**src/rtl/cpack_ts_sync_fifo.sv**
```systemverilog
// Sync-aligned FWFT FIFO between the timestamping channel packer and the DMA AXI-Stream slave.
// Optional build macro CPACK_TS_FIFO_DROP_COUNT_EN adds a saturating drop_count output.
module cpack_ts_sync_fifo #(
    parameter int DATA_WIDTH = 128,
    parameter int ADDR_WIDTH = 4
) (
    input  logic                  clk,
    input  logic                  reset,
    input  logic                  capture_en,
    input  logic                  fifo_wr_en,
    input  logic                  fifo_wr_sync,
    input  logic [DATA_WIDTH-1:0] fifo_wr_data,
    output logic                  fifo_wr_overflow,
    output logic                  m_axis_valid,
    input  logic                  m_axis_ready,
    output logic [DATA_WIDTH-1:0] m_axis_data,
    output logic                  m_axis_user,
    output logic [ADDR_WIDTH:0]   level,
`ifdef CPACK_TS_FIFO_DROP_COUNT_EN
    output logic [31:0]           drop_count,
`endif
    output logic [1:0]            state_dbg
);

    localparam int DEPTH = 2 ** ADDR_WIDTH;
    localparam logic [ADDR_WIDTH:0] DEPTH_W = (ADDR_WIDTH + 1)'(DEPTH);

    typedef enum logic [1:0] {
        ST_IDLE      = 2'd0,
        ST_WAIT_SYNC = 2'd1,
        ST_STREAM    = 2'd2,
        ST_DROP      = 2'd3
    } state_t;

    // m_axis handshake: a word transfers on any cycle with valid && ready;
    // valid never depends on ready, and head data/user hold while valid && !ready.

    state_t                state_q;
    logic [ADDR_WIDTH:0]   wr_ptr_q, wr_ptr_d;
    logic [ADDR_WIDTH:0]   rd_ptr_q, rd_ptr_d;
    logic                  overflow_q;
    logic [DATA_WIDTH:0]   mem_q [DEPTH];

    logic [ADDR_WIDTH:0]   count;
    logic                  empty, full, pop, space;
    logic                  permit, accept, discard, flush;
    logic [DATA_WIDTH:0]   head;

    assign count = wr_ptr_q - rd_ptr_q;
    assign empty = (count == '0);
    assign full  = (count == DEPTH_W);
    assign pop   = !empty && m_axis_ready;
    assign space = !full || pop;

    always_comb begin
        permit = 1'b0;
        case (state_q)
            ST_IDLE:      permit = 1'b0;
            ST_WAIT_SYNC: permit = fifo_wr_sync;
            ST_STREAM:    permit = 1'b1;
            ST_DROP:      permit = fifo_wr_sync;
            default:      permit = 1'b0;
        endcase
    end

    assign accept  = fifo_wr_en && permit && space;
    assign discard = fifo_wr_en && !accept;
    // Leaving for IDLE flushes on the same edge so valid drops one cycle after capture_en falls.
    assign flush   = (state_q == ST_IDLE) || !capture_en;

    assign wr_ptr_d = wr_ptr_q + {{ADDR_WIDTH{1'b0}}, accept};
    assign rd_ptr_d = flush ? wr_ptr_d : rd_ptr_q + {{ADDR_WIDTH{1'b0}}, pop};

    always_ff @(posedge clk) begin
        if (reset) begin
            state_q    <= ST_IDLE;
            wr_ptr_q   <= '0;
            rd_ptr_q   <= '0;
            overflow_q <= 1'b0;
        end else begin
            wr_ptr_q   <= wr_ptr_d;
            rd_ptr_q   <= rd_ptr_d;
            overflow_q <= (state_q == ST_STREAM) && discard;
            if (!capture_en && state_q != ST_IDLE) begin
                state_q <= ST_IDLE;
            end else begin
                case (state_q)
                    ST_IDLE:      if (capture_en) state_q <= ST_WAIT_SYNC;
                    ST_WAIT_SYNC: if (accept) state_q <= ST_STREAM;
                    ST_STREAM:    if (discard) state_q <= ST_DROP;
                    ST_DROP:      if (accept) state_q <= ST_STREAM;
                    default:      state_q <= ST_IDLE;
                endcase
            end
        end
    end

    always_ff @(posedge clk) begin
        if (accept) begin
            mem_q[wr_ptr_q[ADDR_WIDTH-1:0]] <= {fifo_wr_sync, fifo_wr_data};
        end
    end

    assign head             = mem_q[rd_ptr_q[ADDR_WIDTH-1:0]];
    assign m_axis_valid     = !empty;
    assign m_axis_data      = head[DATA_WIDTH-1:0];
    assign m_axis_user      = !empty && head[DATA_WIDTH];
    assign level            = count;
    assign fifo_wr_overflow = overflow_q;
    assign state_dbg        = state_q;

`ifdef CPACK_TS_FIFO_DROP_COUNT_EN
    logic [31:0] drop_cnt_q;

    // Only losses after capture has locked onto a sync word are counted.
    always_ff @(posedge clk) begin
        if (reset || (state_q == ST_IDLE && capture_en)) begin
            drop_cnt_q <= '0;
        end else if (discard && (state_q == ST_STREAM || state_q == ST_DROP)
                     && drop_cnt_q != 32'hFFFF_FFFF) begin
            drop_cnt_q <= drop_cnt_q + 32'd1;
        end
    end

    assign drop_count = drop_cnt_q;
`endif

endmodule

```
**config.mk**
```make
export PLATFORM = ihp-sg13g2
export DESIGN_NAME = cpack_ts_sync_fifo
export DESIGN_NICKNAME = d
export VERILOG_FILES = /design/src/rtl/cpack_ts_sync_fifo.sv
export SDC_FILE = /design/constraint.sdc
export NUM_CORES = 1
export LEC_CHECK = 0
export BUFFER_PORTS_ARGS = -buffer_cell sg13g2_buf_2
export CORE_ASPECT_RATIO = 1.4
export CORE_MARGIN = 20
export CORE_UTILIZATION = 42
export DETAILED_ROUTE_END_ITERATION = 12
export SLEW_MARGIN = 40
export SYNTH_ARGS = -nofsm -noshare
export SYNTH_HDL_FRONTEND = slang
export SYNTH_SLANG_ARGS = --single-unit
```
**constraint.sdc**
```tcl
create_clock -name clk -period 2.8 [get_ports clk]
set_input_delay 0.14 -clock clk [delete_from_list [all_inputs] [get_ports clk]]
set_output_delay 0.14 -clock clk [all_outputs]
set_load 0.02 [all_outputs]
```
==> results of run 1 <==
[path summary, 6_finish.rpt]
kind	from	endpoint	slack (ns)	cells after the start
min	fifo_wr_data[120]	mem_q[10][120]	0.27	3
min reg2reg	mem_q[15][27]	mem_q[15][27]	0.31	1
max reg2reg	rd_ptr_q[2]	mem_q[0][33]	0.38	7
max	rd_ptr_q[0]	m_axis_data[21]	0.36	9
[cell type report]
type	count	area (um^2)
multi-input cells	2824	63200
flip-flops and latches	2077	102000
clock buffers	362	16400
fillers	21300	205000
diodes	1	5.44
repair buffers	1305	12400
tie cells	2077	15100
inverters	7	38.1
[worst max-delay path, stage by stage (launching register included)]
cell      delay (ns)
dfrbpq_1        0.30
buf_2           0.18
buf_2           0.20
buf_2           0.20
buf_2           0.16
buf_2           0.16
buf_2           0.19
mux4_1          0.17
mux4_1          0.20
buf_2           0.11
[logic make-up (layout without fill, tap and decap cells)]
| kind of cell | count (synthesis) | after routing | synth area share (%) |
|---|---|---|---|
| buf+inv | 681 | 1674 | 5.80 |
| other cells | 1 | 2078 | 0.00414 |
| mux | 2710 | 2710 | 35.4 |
| xor+xnor | 14 | 14 | 0.116 |
| simple gates | 71 | 71 | 0.426 |
| flops | 2077 | 2077 | 58.1 |
| compound gates | 29 | 29 | 0.166 |
[per-layer routing]
| layer | wire, um | vias up | GRT usage [%] |
|---|---|---|---|
| Metal1 | - | 27200 | - |
| Metal2 | 184000 | 24300 | 21.8 |
| Metal3 | 151000 | 263 | 14.7 |
| Metal4 | 2150 | 8 | 0.0687 |
| Metal5 | 40 | - | 0 |
[cells in the mapped netlist, drive strengths merged]
cell type	number
nor2b	4
nand2	10
dfrbpq	2077
inv	7
or3	3
tiehi	1
mux4	643
and4	1
nor2	15
buf	674
and2	4
o21ai	12
a21o	4
nand4	2
mux2	2067
xnor2	7
nand3	4
nor3	7
or2	2
or4	1
nand2b	9
and3	2
a21oi	13
xor2	7
nor4	7
[repair_timing]
action	CTS	global route
gates cloned	0	0
hold buffers	135	0
resized for setup	71	51
endpoints found under the hold margin	1430	0
setup endpoints to repair	99	65
[power breakdown]
| group | internal [mW] | switching, mW |
|---|---|---|
| logic | 2.14 | 1.92 |
| registers | 41.7 | 0.419 |
| clock network | 18.8 | 9.41 |
[cells in the final DEF (no fill, tap or decap), drive strengths merged, types with 9 or more instances in the layout]
| cell type | count |
|---|---|
| tiehi | 2077 |
| dfrbpq | 2077 |
| mux2 | 2067 |
| buf | 1532 |
| mux4 | 643 |
| dlygate4sd3 | 135 |
| nor2 | 15 |
| a21oi | 13 |
| o21ai | 12 |
| nand2 | 10 |
| nand2b | 9 |
[registers in the layout, indices dropped and copies added, names as in the netlist]
register and cells:
fifo_wr_overflow 1, mem_q 2064, rd_ptr_q 5, state_dbg 2, wr_ptr_q 5
[metrics by stage]
stage	utilization, %	std cells
finish	50.4	8653
global route	50.4	8652
CTS	50.4	8652
detailed placement	45.9	8155
global placement	45.9	8155
floorplan	-	7659
==> impl_results.md, run 1 <==
- Status: finished with violations
- Violated checks: fanout limit
- Final cycle utilization of the critical path: 87.3%
- Nets: 8759
- Maxcap violations: 0
- Initial core utilization: 42.3%
- Detailed Routing Iterations Pass 1: 5
- Reg clk slew, reported paths: 0.02 ns
- Well Taps: 0
- Setup crit start kind: flip-flop
- Post-synthesis cell count: 5583
- Chip height: 804 um
- Core area: 0.414 mm^2
- Area after DPL: 0.190 mm^2
- Setup ws final: 0.355 ns
- Number of global-route vias before repair: 58700
- Setup crit end kind: primary output
- Ports: 272
- Share of cells above drive strength 1: 10.9%
- Rel. slew slack: 59.9%
- Post-Syn Area: 0.175 mm^2
- Finish-stage setup viols: 0
- RSZ-0062 raised after global routing: no
- Clk Latency, worst-skew pair: 0.43 ns
- Setup slack at placement: 0.00550 ns
- WS Path Type: reg2out
- Synth warn: 1
- Synth Register Bits: 2077
- Die W: 586 um
- # DRC: 0
- Via-per-instance ratio: 5.98
- VDD IR max: 8120 uV
- Placer congestion estimate: 0.488
- Routed Antenna Nets: 0
- Max-slew violation count: 0
- Number of core rows: 201
- Postcts setup bufs: 0
- First-pass GRT wire length: 492 mm
- Worst min-delay path category: in2reg
- Post-DP HPWL: 247 mm
- Initial DRC count: 1970
- Die Area: 0.471 mm^2
- Post-route cell area: 0.209 mm^2
- Fmax: 409 MHz
- Initial antenna violation count: 5
- Sink Count: 2077
- P_leak: 14400 nW
- GRT Util Overall: 8.98%
- WP data arrival: 2.30 ns
- Area share of the largest cell type after synthesis: 58.1%
- PD cells: 356 mW/mm^2
- Critical-path maximum fanout: 8
- Final Critical Period: 2.44 ns
- H-tree levels: 6
- Least-Margin Pin Slew: 1.00 ns
- Number of max-fanout violations in the final report: 1
- Synth-to-Final Area Change: 19.2%
- Total power: 74.3 mW
- Routed WL: 337 mm
- Via count: 51800
- Pin count of the biggest net entering global routing: 9
- Clock skew: 0.0166 ns
- I/O Buffers: 271
- Leading area contributor after synthesis: dfrbpq_1
- Seq/Total Area, Yosys: 58.1%
- Routed wire length per instance: 38.9 um
- Root Driver: buf_16
- Worst Path Required: 2.66 ns
- Buffer depth of the longest clock path: 4
- Hold slack: 0.266 ns
- TritonCTS Buffers: 333
- Post-synthesis cell type count: 38
- GRT Residual Overflow: 0
- Largest cells by area after synthesis: dfrbpq_1, mux2_1, mux4_1
- Fin. Hold Viols: 0
- Synthesized area per cell: 31.4 um^2
- CTS tree: built
- Post-route setup TNS: 0 ns
(Power assumes the default switching activity.)
==> run 2, diff against run 1 <==
- ABC_AREA: default -> 1
- CORE_UTILIZATION: 42 -> 36
==> run 2 against run 1 <==
The flow now finishes without violations; core utilization fell by 8.3 points; wire length grew 26%; sequential share of layout area shrank 3.1 points; via count is 63% higher; hold slack worse by 0.088 ns; sequential cell count unchanged; maximum frequency decreased by 2.2%; area after synthesis is 9.6% higher; power up 1.9%; critical path type is now reg2reg; largest cell class unchanged; highest routed layer unchanged.
==> impl_results.md, run 2 <==
- Status: completed
- Post-synthesis compound-gate area fraction: 19.7%
- Clk Latency, worst-skew pair: 0.46 ns
- Max-slew violation count: 0
- Post-DP HPWL: 320 mm
- Post-route cell area: 0.223 mm^2
- Detailed Routing Iterations Pass 1: 5
- Commonest cells after routing, fill and taps aside: o21ai_1, tiehi, dfrbpq_1, nand2_1, buf_1
- Well Taps: 0
- Sink Count: 2077
- Finish-stage setup viols: 0
- H-tree levels: 6
- RSZ-0062 raised after global routing: no
- Final cycle utilization of the critical path: 89.3%
- P_leak: 20300 nW
- Post-synthesis cell count: 11200
- Core area: 0.529 mm^2
- Die W: 657 um
- Sequential cell area: 0.102 mm^2
- TritonCTS Buffers: 333
- PD cells: 340 mW/mm^2
- CP Depth: 19
- Setup ws final: 0.300 ns
- Clock skew: 0.0225 ns
- Synth Register Bits: 2077
- Post-Syn Area: 0.192 mm^2
- Critical Path Slowest Stage Cell: buf_1
- Maxcap violations: 0
- Reg2Reg Setup Slack: 0.30 ns
- Synthesized area per cell: 17.2 um^2
- Crit-path cells: buf_8 -> buf_1 -> nand2_2 -> nand2_1 -> xnor2_1 -> nand2_2 -> nor3_1 -> nand2_2 -> nand2_2 -> inv_4 -> nand2_2 -> nor2_2 -> nand2_2 -> buf_8 -> buf_8 -> buf_1 -> buf_1 -> nand2_2 -> o21ai_1
- Worst Path Required: 3.11 ns
- Seq/Total Area, Yosys: 53.0%
- Fmax: 400 MHz
- Number of core rows: 227
- # DRC: 0
- Post-synthesis xor/xnor area fraction: 0.0680%
- Via count: 84300
- Top cell by count, worst path: nand2_2
- Pin count of the biggest net entering global routing: 9
- Reg clk slew, reported paths: 0.03 ns
- CTS tree: built
- WS Path Type: reg2reg
- I/O Buffers: 271
- Prevailing post-synth register cell: dfrbpq_1
- Mux contribution to synthesized area: 0.463%
- Crit-path leading delay family: buffers and inverters
- Buffer depth of the longest clock path: 4
- N_diodes: 0
- Total power: 75.7 mW
- Ports: 272
- Filler Cell Count: 32300
- Area share of the largest cell type after synthesis: 53.0%
- Post-synthesis simple-gate area fraction: 14.1%
- Final core utilization: 42.1%
- Via-per-instance ratio: 5.74
- Worst path bufs/invs: 7
- Initial DRC count: 4422
- Routed WL: 423 mm
- Critical Path Start: rd_ptr_q[2]
- Number of global-route vias before repair: 84100
- End of the worst register-to-register path: mem_q[6][40]
- Main combinational cell family by area after synthesis: compound AO/OA/AOI/OAI gates
- Setup slack at placement: 0.218 ns
- Placed cells: 14200
- Final Non-Filler Cells: 14700
- First-pass GRT wire length: 625 mm
- Post-synthesis cell type count: 33
- Commonest non-fill, non-tap cell in the layout: o21ai_1
- Synth-to-Final Area Change: 16.0%
- Fin. Hold Viols: 0
- Initial antenna violation count: 5
- Rel. slew slack: 81.6%
- Root Driver: buf_16
- Routed wire length per instance: 28.8 um
- CP peak stage delay: 0.27 ns
- Max reg flops: 2064
- Leading area contributor after synthesis: dfrbpq_1
- CP endpoint: mem_q[6][40]
- Worst reg2reg path depth: 19
- Number of max-fanout violations in the final report: 0
- Final Critical Period: 2.50 ns
- Most frequent cell after synthesis: o21ai_1
- WP data arrival: 2.81 ns
- Hold slack: 0.178 ns
- R2R Path Start: rd_ptr_q[2]
- Setup crit end kind: flip-flop
- Chip height: 904 um
- Largest cells by area after synthesis: dfrbpq_1, o21ai_1, nand2_1
- Synth warn: 1
- Multi-input gate area in the final layout: 0.0660 mm^2
- Critical-path maximum fanout: 8
- Nets: 14800
- Least-Margin Pin Slew: 0.462 ns
- GRT Residual Overflow: 0
- Share of cells above drive strength 1: 13.7%
- VDD IR max: 19000 uV
- Worst min-delay path category: in2reg
- Routed Antenna Nets: 0
- Placer congestion estimate: 0.479
- Post-route setup TNS: 0 ns
- Area after DPL: 0.203 mm^2
- GRT Util Overall: 8.82%
- Die Area: 0.594 mm^2
- Initial core utilization: 36.3%
- Setup crit start kind: flip-flop
- Top post-synthesis cells by count: o21ai_1, dfrbpq_1, nand2_1
[run 2: cell count changes after synthesis, sizes merged, moves of 643 or more]
cell / change
o21ai: +2766
nand2: +2459
mux2: -2018
a21oi: +1027
inv: +757
mux4: -643
[run 2: worst min path at each step]
stage / startpoint / to / slack, ns / cells past startpoint
2_1_floorplan: capture_en / state_dbg[0] / 0.24 / 2
3_3_place_gp: mem_q[13][94] / mem_q[13][94] / 0.27 / 2
3_5_place_dp: mem_q[5][80] / mem_q[5][80] / 0.28 / 2
4_1_cts: fifo_wr_data[65] / mem_q[14][65] / 0.005 / 4
5_1_grt: fifo_wr_data[65] / mem_q[9][65] / 0.0006 / 4
6_report: fifo_wr_data[65] / mem_q[6][65] / 0.18 / 4
[run 2: cell type report]
type                       count  share of cell area, %
timing repair buffer        2156                   8.72
inverter                     764                   1.88
tie                         2077                   6.76
clock buffer                 361                   7.35
clock inverter                 2                0.00570
sequential                  2077                   45.7
multi-input combinational   7256                   29.6
[run 2: layer usage]
metal	part of all wire, %	vias to the layer above	GRT usage (%)	wire length [um]
Metal2	54	38600	22.2	229000
Metal5	0.039	-	0	164
Metal1	-	44000	-	-
Metal4	3.5	16	0.195	14700
Metal3	42	1752	13.7	179000
[run 2: worst reg2reg max path, delay by kind of cell, from the launching register on]
kind	cells	stage delay, ns
compound gates	1	0.04
simple gates	10	0.85
flops	1	0.20
xor+xnor	1	0.24
buf+inv	7	1.02
[run 2: cell families after synthesis]
family | count (synthesis)
DFF | 2077
other | 1
AOI/OAI and AO/OA | 4066
buffers and inverters | 1825
muxes | 49
xor gates and xnor gates | 9
and+or+nand+nor | 3132
[run 2: what timing repair did]
item                                    4_1_cts  5_1_grt
endpoints found under the setup margin      105       98
hold buffers                                132        0
setup buffers                                 0        5
endpoints found under the hold margin      1014        0
gates resized for setup                     131      177
pin swaps                                     7       12
[run 2: power breakdown]
group | total [mW] | switching (mW) | internal (mW)
Clock | 28.3 | 9.50 | 18.7
Combinational | 5.12 | 3.35 | 1.77
Sequential | 42.4 | 0.484 | 41.9
==> run 3, diff against run 2 <==
- PLACE_DENSITY: default -> 0.49
==> run 3 against run 2 <==
The run now ends with fanout limit unresolved; final area barely moved; critical path depth is 4 lower; global-route usage increased by 0.52 points; first-iteration DRC count shrank 17%; sequential cell count is the same; count of clock-buffer cells in the layout up 1; non-clock buffer count is 30 lower; clock skew about the same; sequential power about the same.
==> impl_results.md, run 3 (synthesis gave the netlist of run 2 again) <==
- Status: finished with violations
- H-tree levels: 6
- Commonest non-fill, non-tap cell in the layout: o21ai_1
- Postcts setup bufs: 0
- Final Critical Period: 2.48 ns
- Initial DRC count: 3675
- Commonest cells after routing, fill and taps aside: o21ai_1, tiehi, dfrbpq_1, nand2_1, buf_1
- Critical Path Start: rd_ptr_q[3]
- First-pass GRT wire length: 658 mm
- Reg2Reg Setup Slack: 0.32 ns
- P_leak: 20200 nW
- Max reg flops: 2064
- Finish-stage setup viols: 0
- Fmax: 403 MHz
- Maxcap violations: 0
- Least-Margin Pin Slew: 0.470 ns
- Crit-path cells: xnor2_1 -> nand3_1 -> nand3_1 -> nand2_2 -> nand2_2 -> nand2_2 -> inv_4 -> nand2_2 -> nor2_2 -> nand2_2 -> buf_8 -> buf_8 -> buf_4 -> buf_1 -> o21ai_1
- Violated checks: fanout limit
- Hold Path Cell Cnt: 4
- Placer congestion estimate: 0.485
- Clk Latency, worst-skew pair: 0.46 ns
- Setup ws final: 0.320 ns
- Root Driver: buf_16
- Number of max-fanout violations in the final report: 1
- Core area: 0.529 mm^2
- Initial core utilization: 36.3%
- Sink Count: 2077
- Worst path bufs/invs: 5
- Clock skew: 0.0222 ns
- Worst min-delay path category: in2reg
- Via count: 84200
- R2R Path Start: rd_ptr_q[3]
- CP Depth: 15
- Detailed Routing Iterations Pass 1: 5
- CP endpoint: mem_q[8][115]
- Routed Antenna Nets: 0
- Routed WL: 446 mm
- Placed cells: 14200
- End of the worst register-to-register path: mem_q[8][115]
- Worst reg2reg path depth: 15
- Buffer depth of the longest clock path: 4
- Setup slack at placement: 0.161 ns
- Max-slew violation count: 0
- Rel. slew slack: 81.3%
- TritonCTS Buffers: 333
- CP peak stage delay: 0.35 ns
- Ports: 272
- Top cell by count, worst path: nand2_2
- Synth-to-Final Area Change: 16.1%
- Nets: 14800
- GRT Residual Overflow: 0
- Setup crit start kind: flip-flop
- Well Taps: 0
- I/O Buffers: 271
- GRT Util Overall: 9.34%
- Post-DP HPWL: 339 mm
- Die W: 657 um
- Number of global-route vias before repair: 86700
- # DRC: 0
- Chip height: 904 um
- Crit-path leading delay family: simple AND/OR/NAND/NOR gates
- Fin. Hold Viols: 0
- WP data arrival: 2.80 ns
- Pin count of the biggest net entering global routing: 9
- Initial antenna violation count: 11
- RSZ-0062 raised after global routing: no
- Number of core rows: 227
- Setup crit end kind: flip-flop
- Via-per-instance ratio: 5.74
- VDD IR max: 22100 uV
- Final cycle utilization of the critical path: 88.6%
- WS Path Type: reg2reg
- Critical Path Slowest Stage Cell: nand2_2
- Post-route setup TNS: 0 ns
- Die Area: 0.594 mm^2
- Share of cells above drive strength 1: 14.3%
- CTS tree: built
- Reg clk slew, reported paths: 0.03 ns
- Worst Path Required: 3.12 ns
- Critical-path maximum fanout: 8
- Routed wire length per instance: 30.4 um
- Final Non-Filler Cells: 14700
- PD cells: 341 mW/mm^2
run 3: how the worst min path moves through the flow:
| stage | startpoint | end | slack [ns] |
|---|---|---|---|
| after detailed placement | mem_q[5][23] | mem_q[5][23] | 0.28 |
| final | fifo_wr_data[35] | mem_q[4][35] | 0.25 |
| after CTS | fifo_wr_data[103] | mem_q[11][103] | 0.02 |
| after global placement | mem_q[9][47] | mem_q[9][47] | 0.28 |
| after floorplan | capture_en | state_dbg[0] | 0.24 |
| after global routing | fifo_wr_data[95] | mem_q[11][95] | 0.03 |
run 3: repair_timing:
item,in CTS,in global routing
gates resized for setup,158,148
pin swaps,2,5
endpoints found under the setup margin,123,84
endpoints found under the hold margin,1020,0
hold buffers,133,0
run 3: area by class of cell:
| class | instances | area, um^2 |
|---|---|---|
| fill | 32700 | 306000 |
| sequential | 2077 | 102000 |
| multi-input combinational | 7256 | 66000 |
| timing repair buffer | 2126 | 19500 |
| clock buffer | 362 | 16400 |
| tie | 2077 | 15100 |
| inverter | 764 | 4200 |
| antenna | 10 | 54.4 |
run 3: worst register-to-register path, stage delays in order (launching register included):
cell,delay [ns]
dfrbpq_1,0.31
xnor2_1,0.18
nand3_1,0.18
nand3_1,0.09
nand2_2,0.07
nand2_2,0.05
nand2_2,0.09
inv_4,0.05
nand2_2,0.06
nor2_2,0.13
nand2_2,0.35
buf_8,0.21
buf_8,0.13
buf_4,0.09
buf_1,0.21
o21ai_1,0.13
run 3: where the power goes:
group | internal, mW | total [mW] | switching [mW]
Sequential | 41.9 | 42.4 | 0.488
Clock | 18.8 | 28.5 | 9.73
Combinational | 1.82 | 5.21 | 3.38
Total | 62.5 | 76.1 | 13.6
run 3: through the flow:
stage | hold WS, ns | area (um^2) | power [mW] | util, %
floorplan | 0.244 | 207000 | 45.7 | -
global route | 0.0342 | 223000 | 78.2 | 42.1
CTS | 0.0213 | 223000 | 76.4 | 42.0
global placement | 0.276 | 204000 | 47.8 | 38.5
finish | 0.253 | 223000 | 76.1 | 42.1
detailed placement | 0.279 | 204000 | 47.8 | 38.5
run 3: routing by layer:
layer   vias up  global-route usage (%)  wire length [um]
Metal1    44000                       -                 -
Metal2    39100                    22.6            240000
Metal3     1113                    15.3            198000
Metal4        7                  0.0615              7680
Metal5        -                       0                40
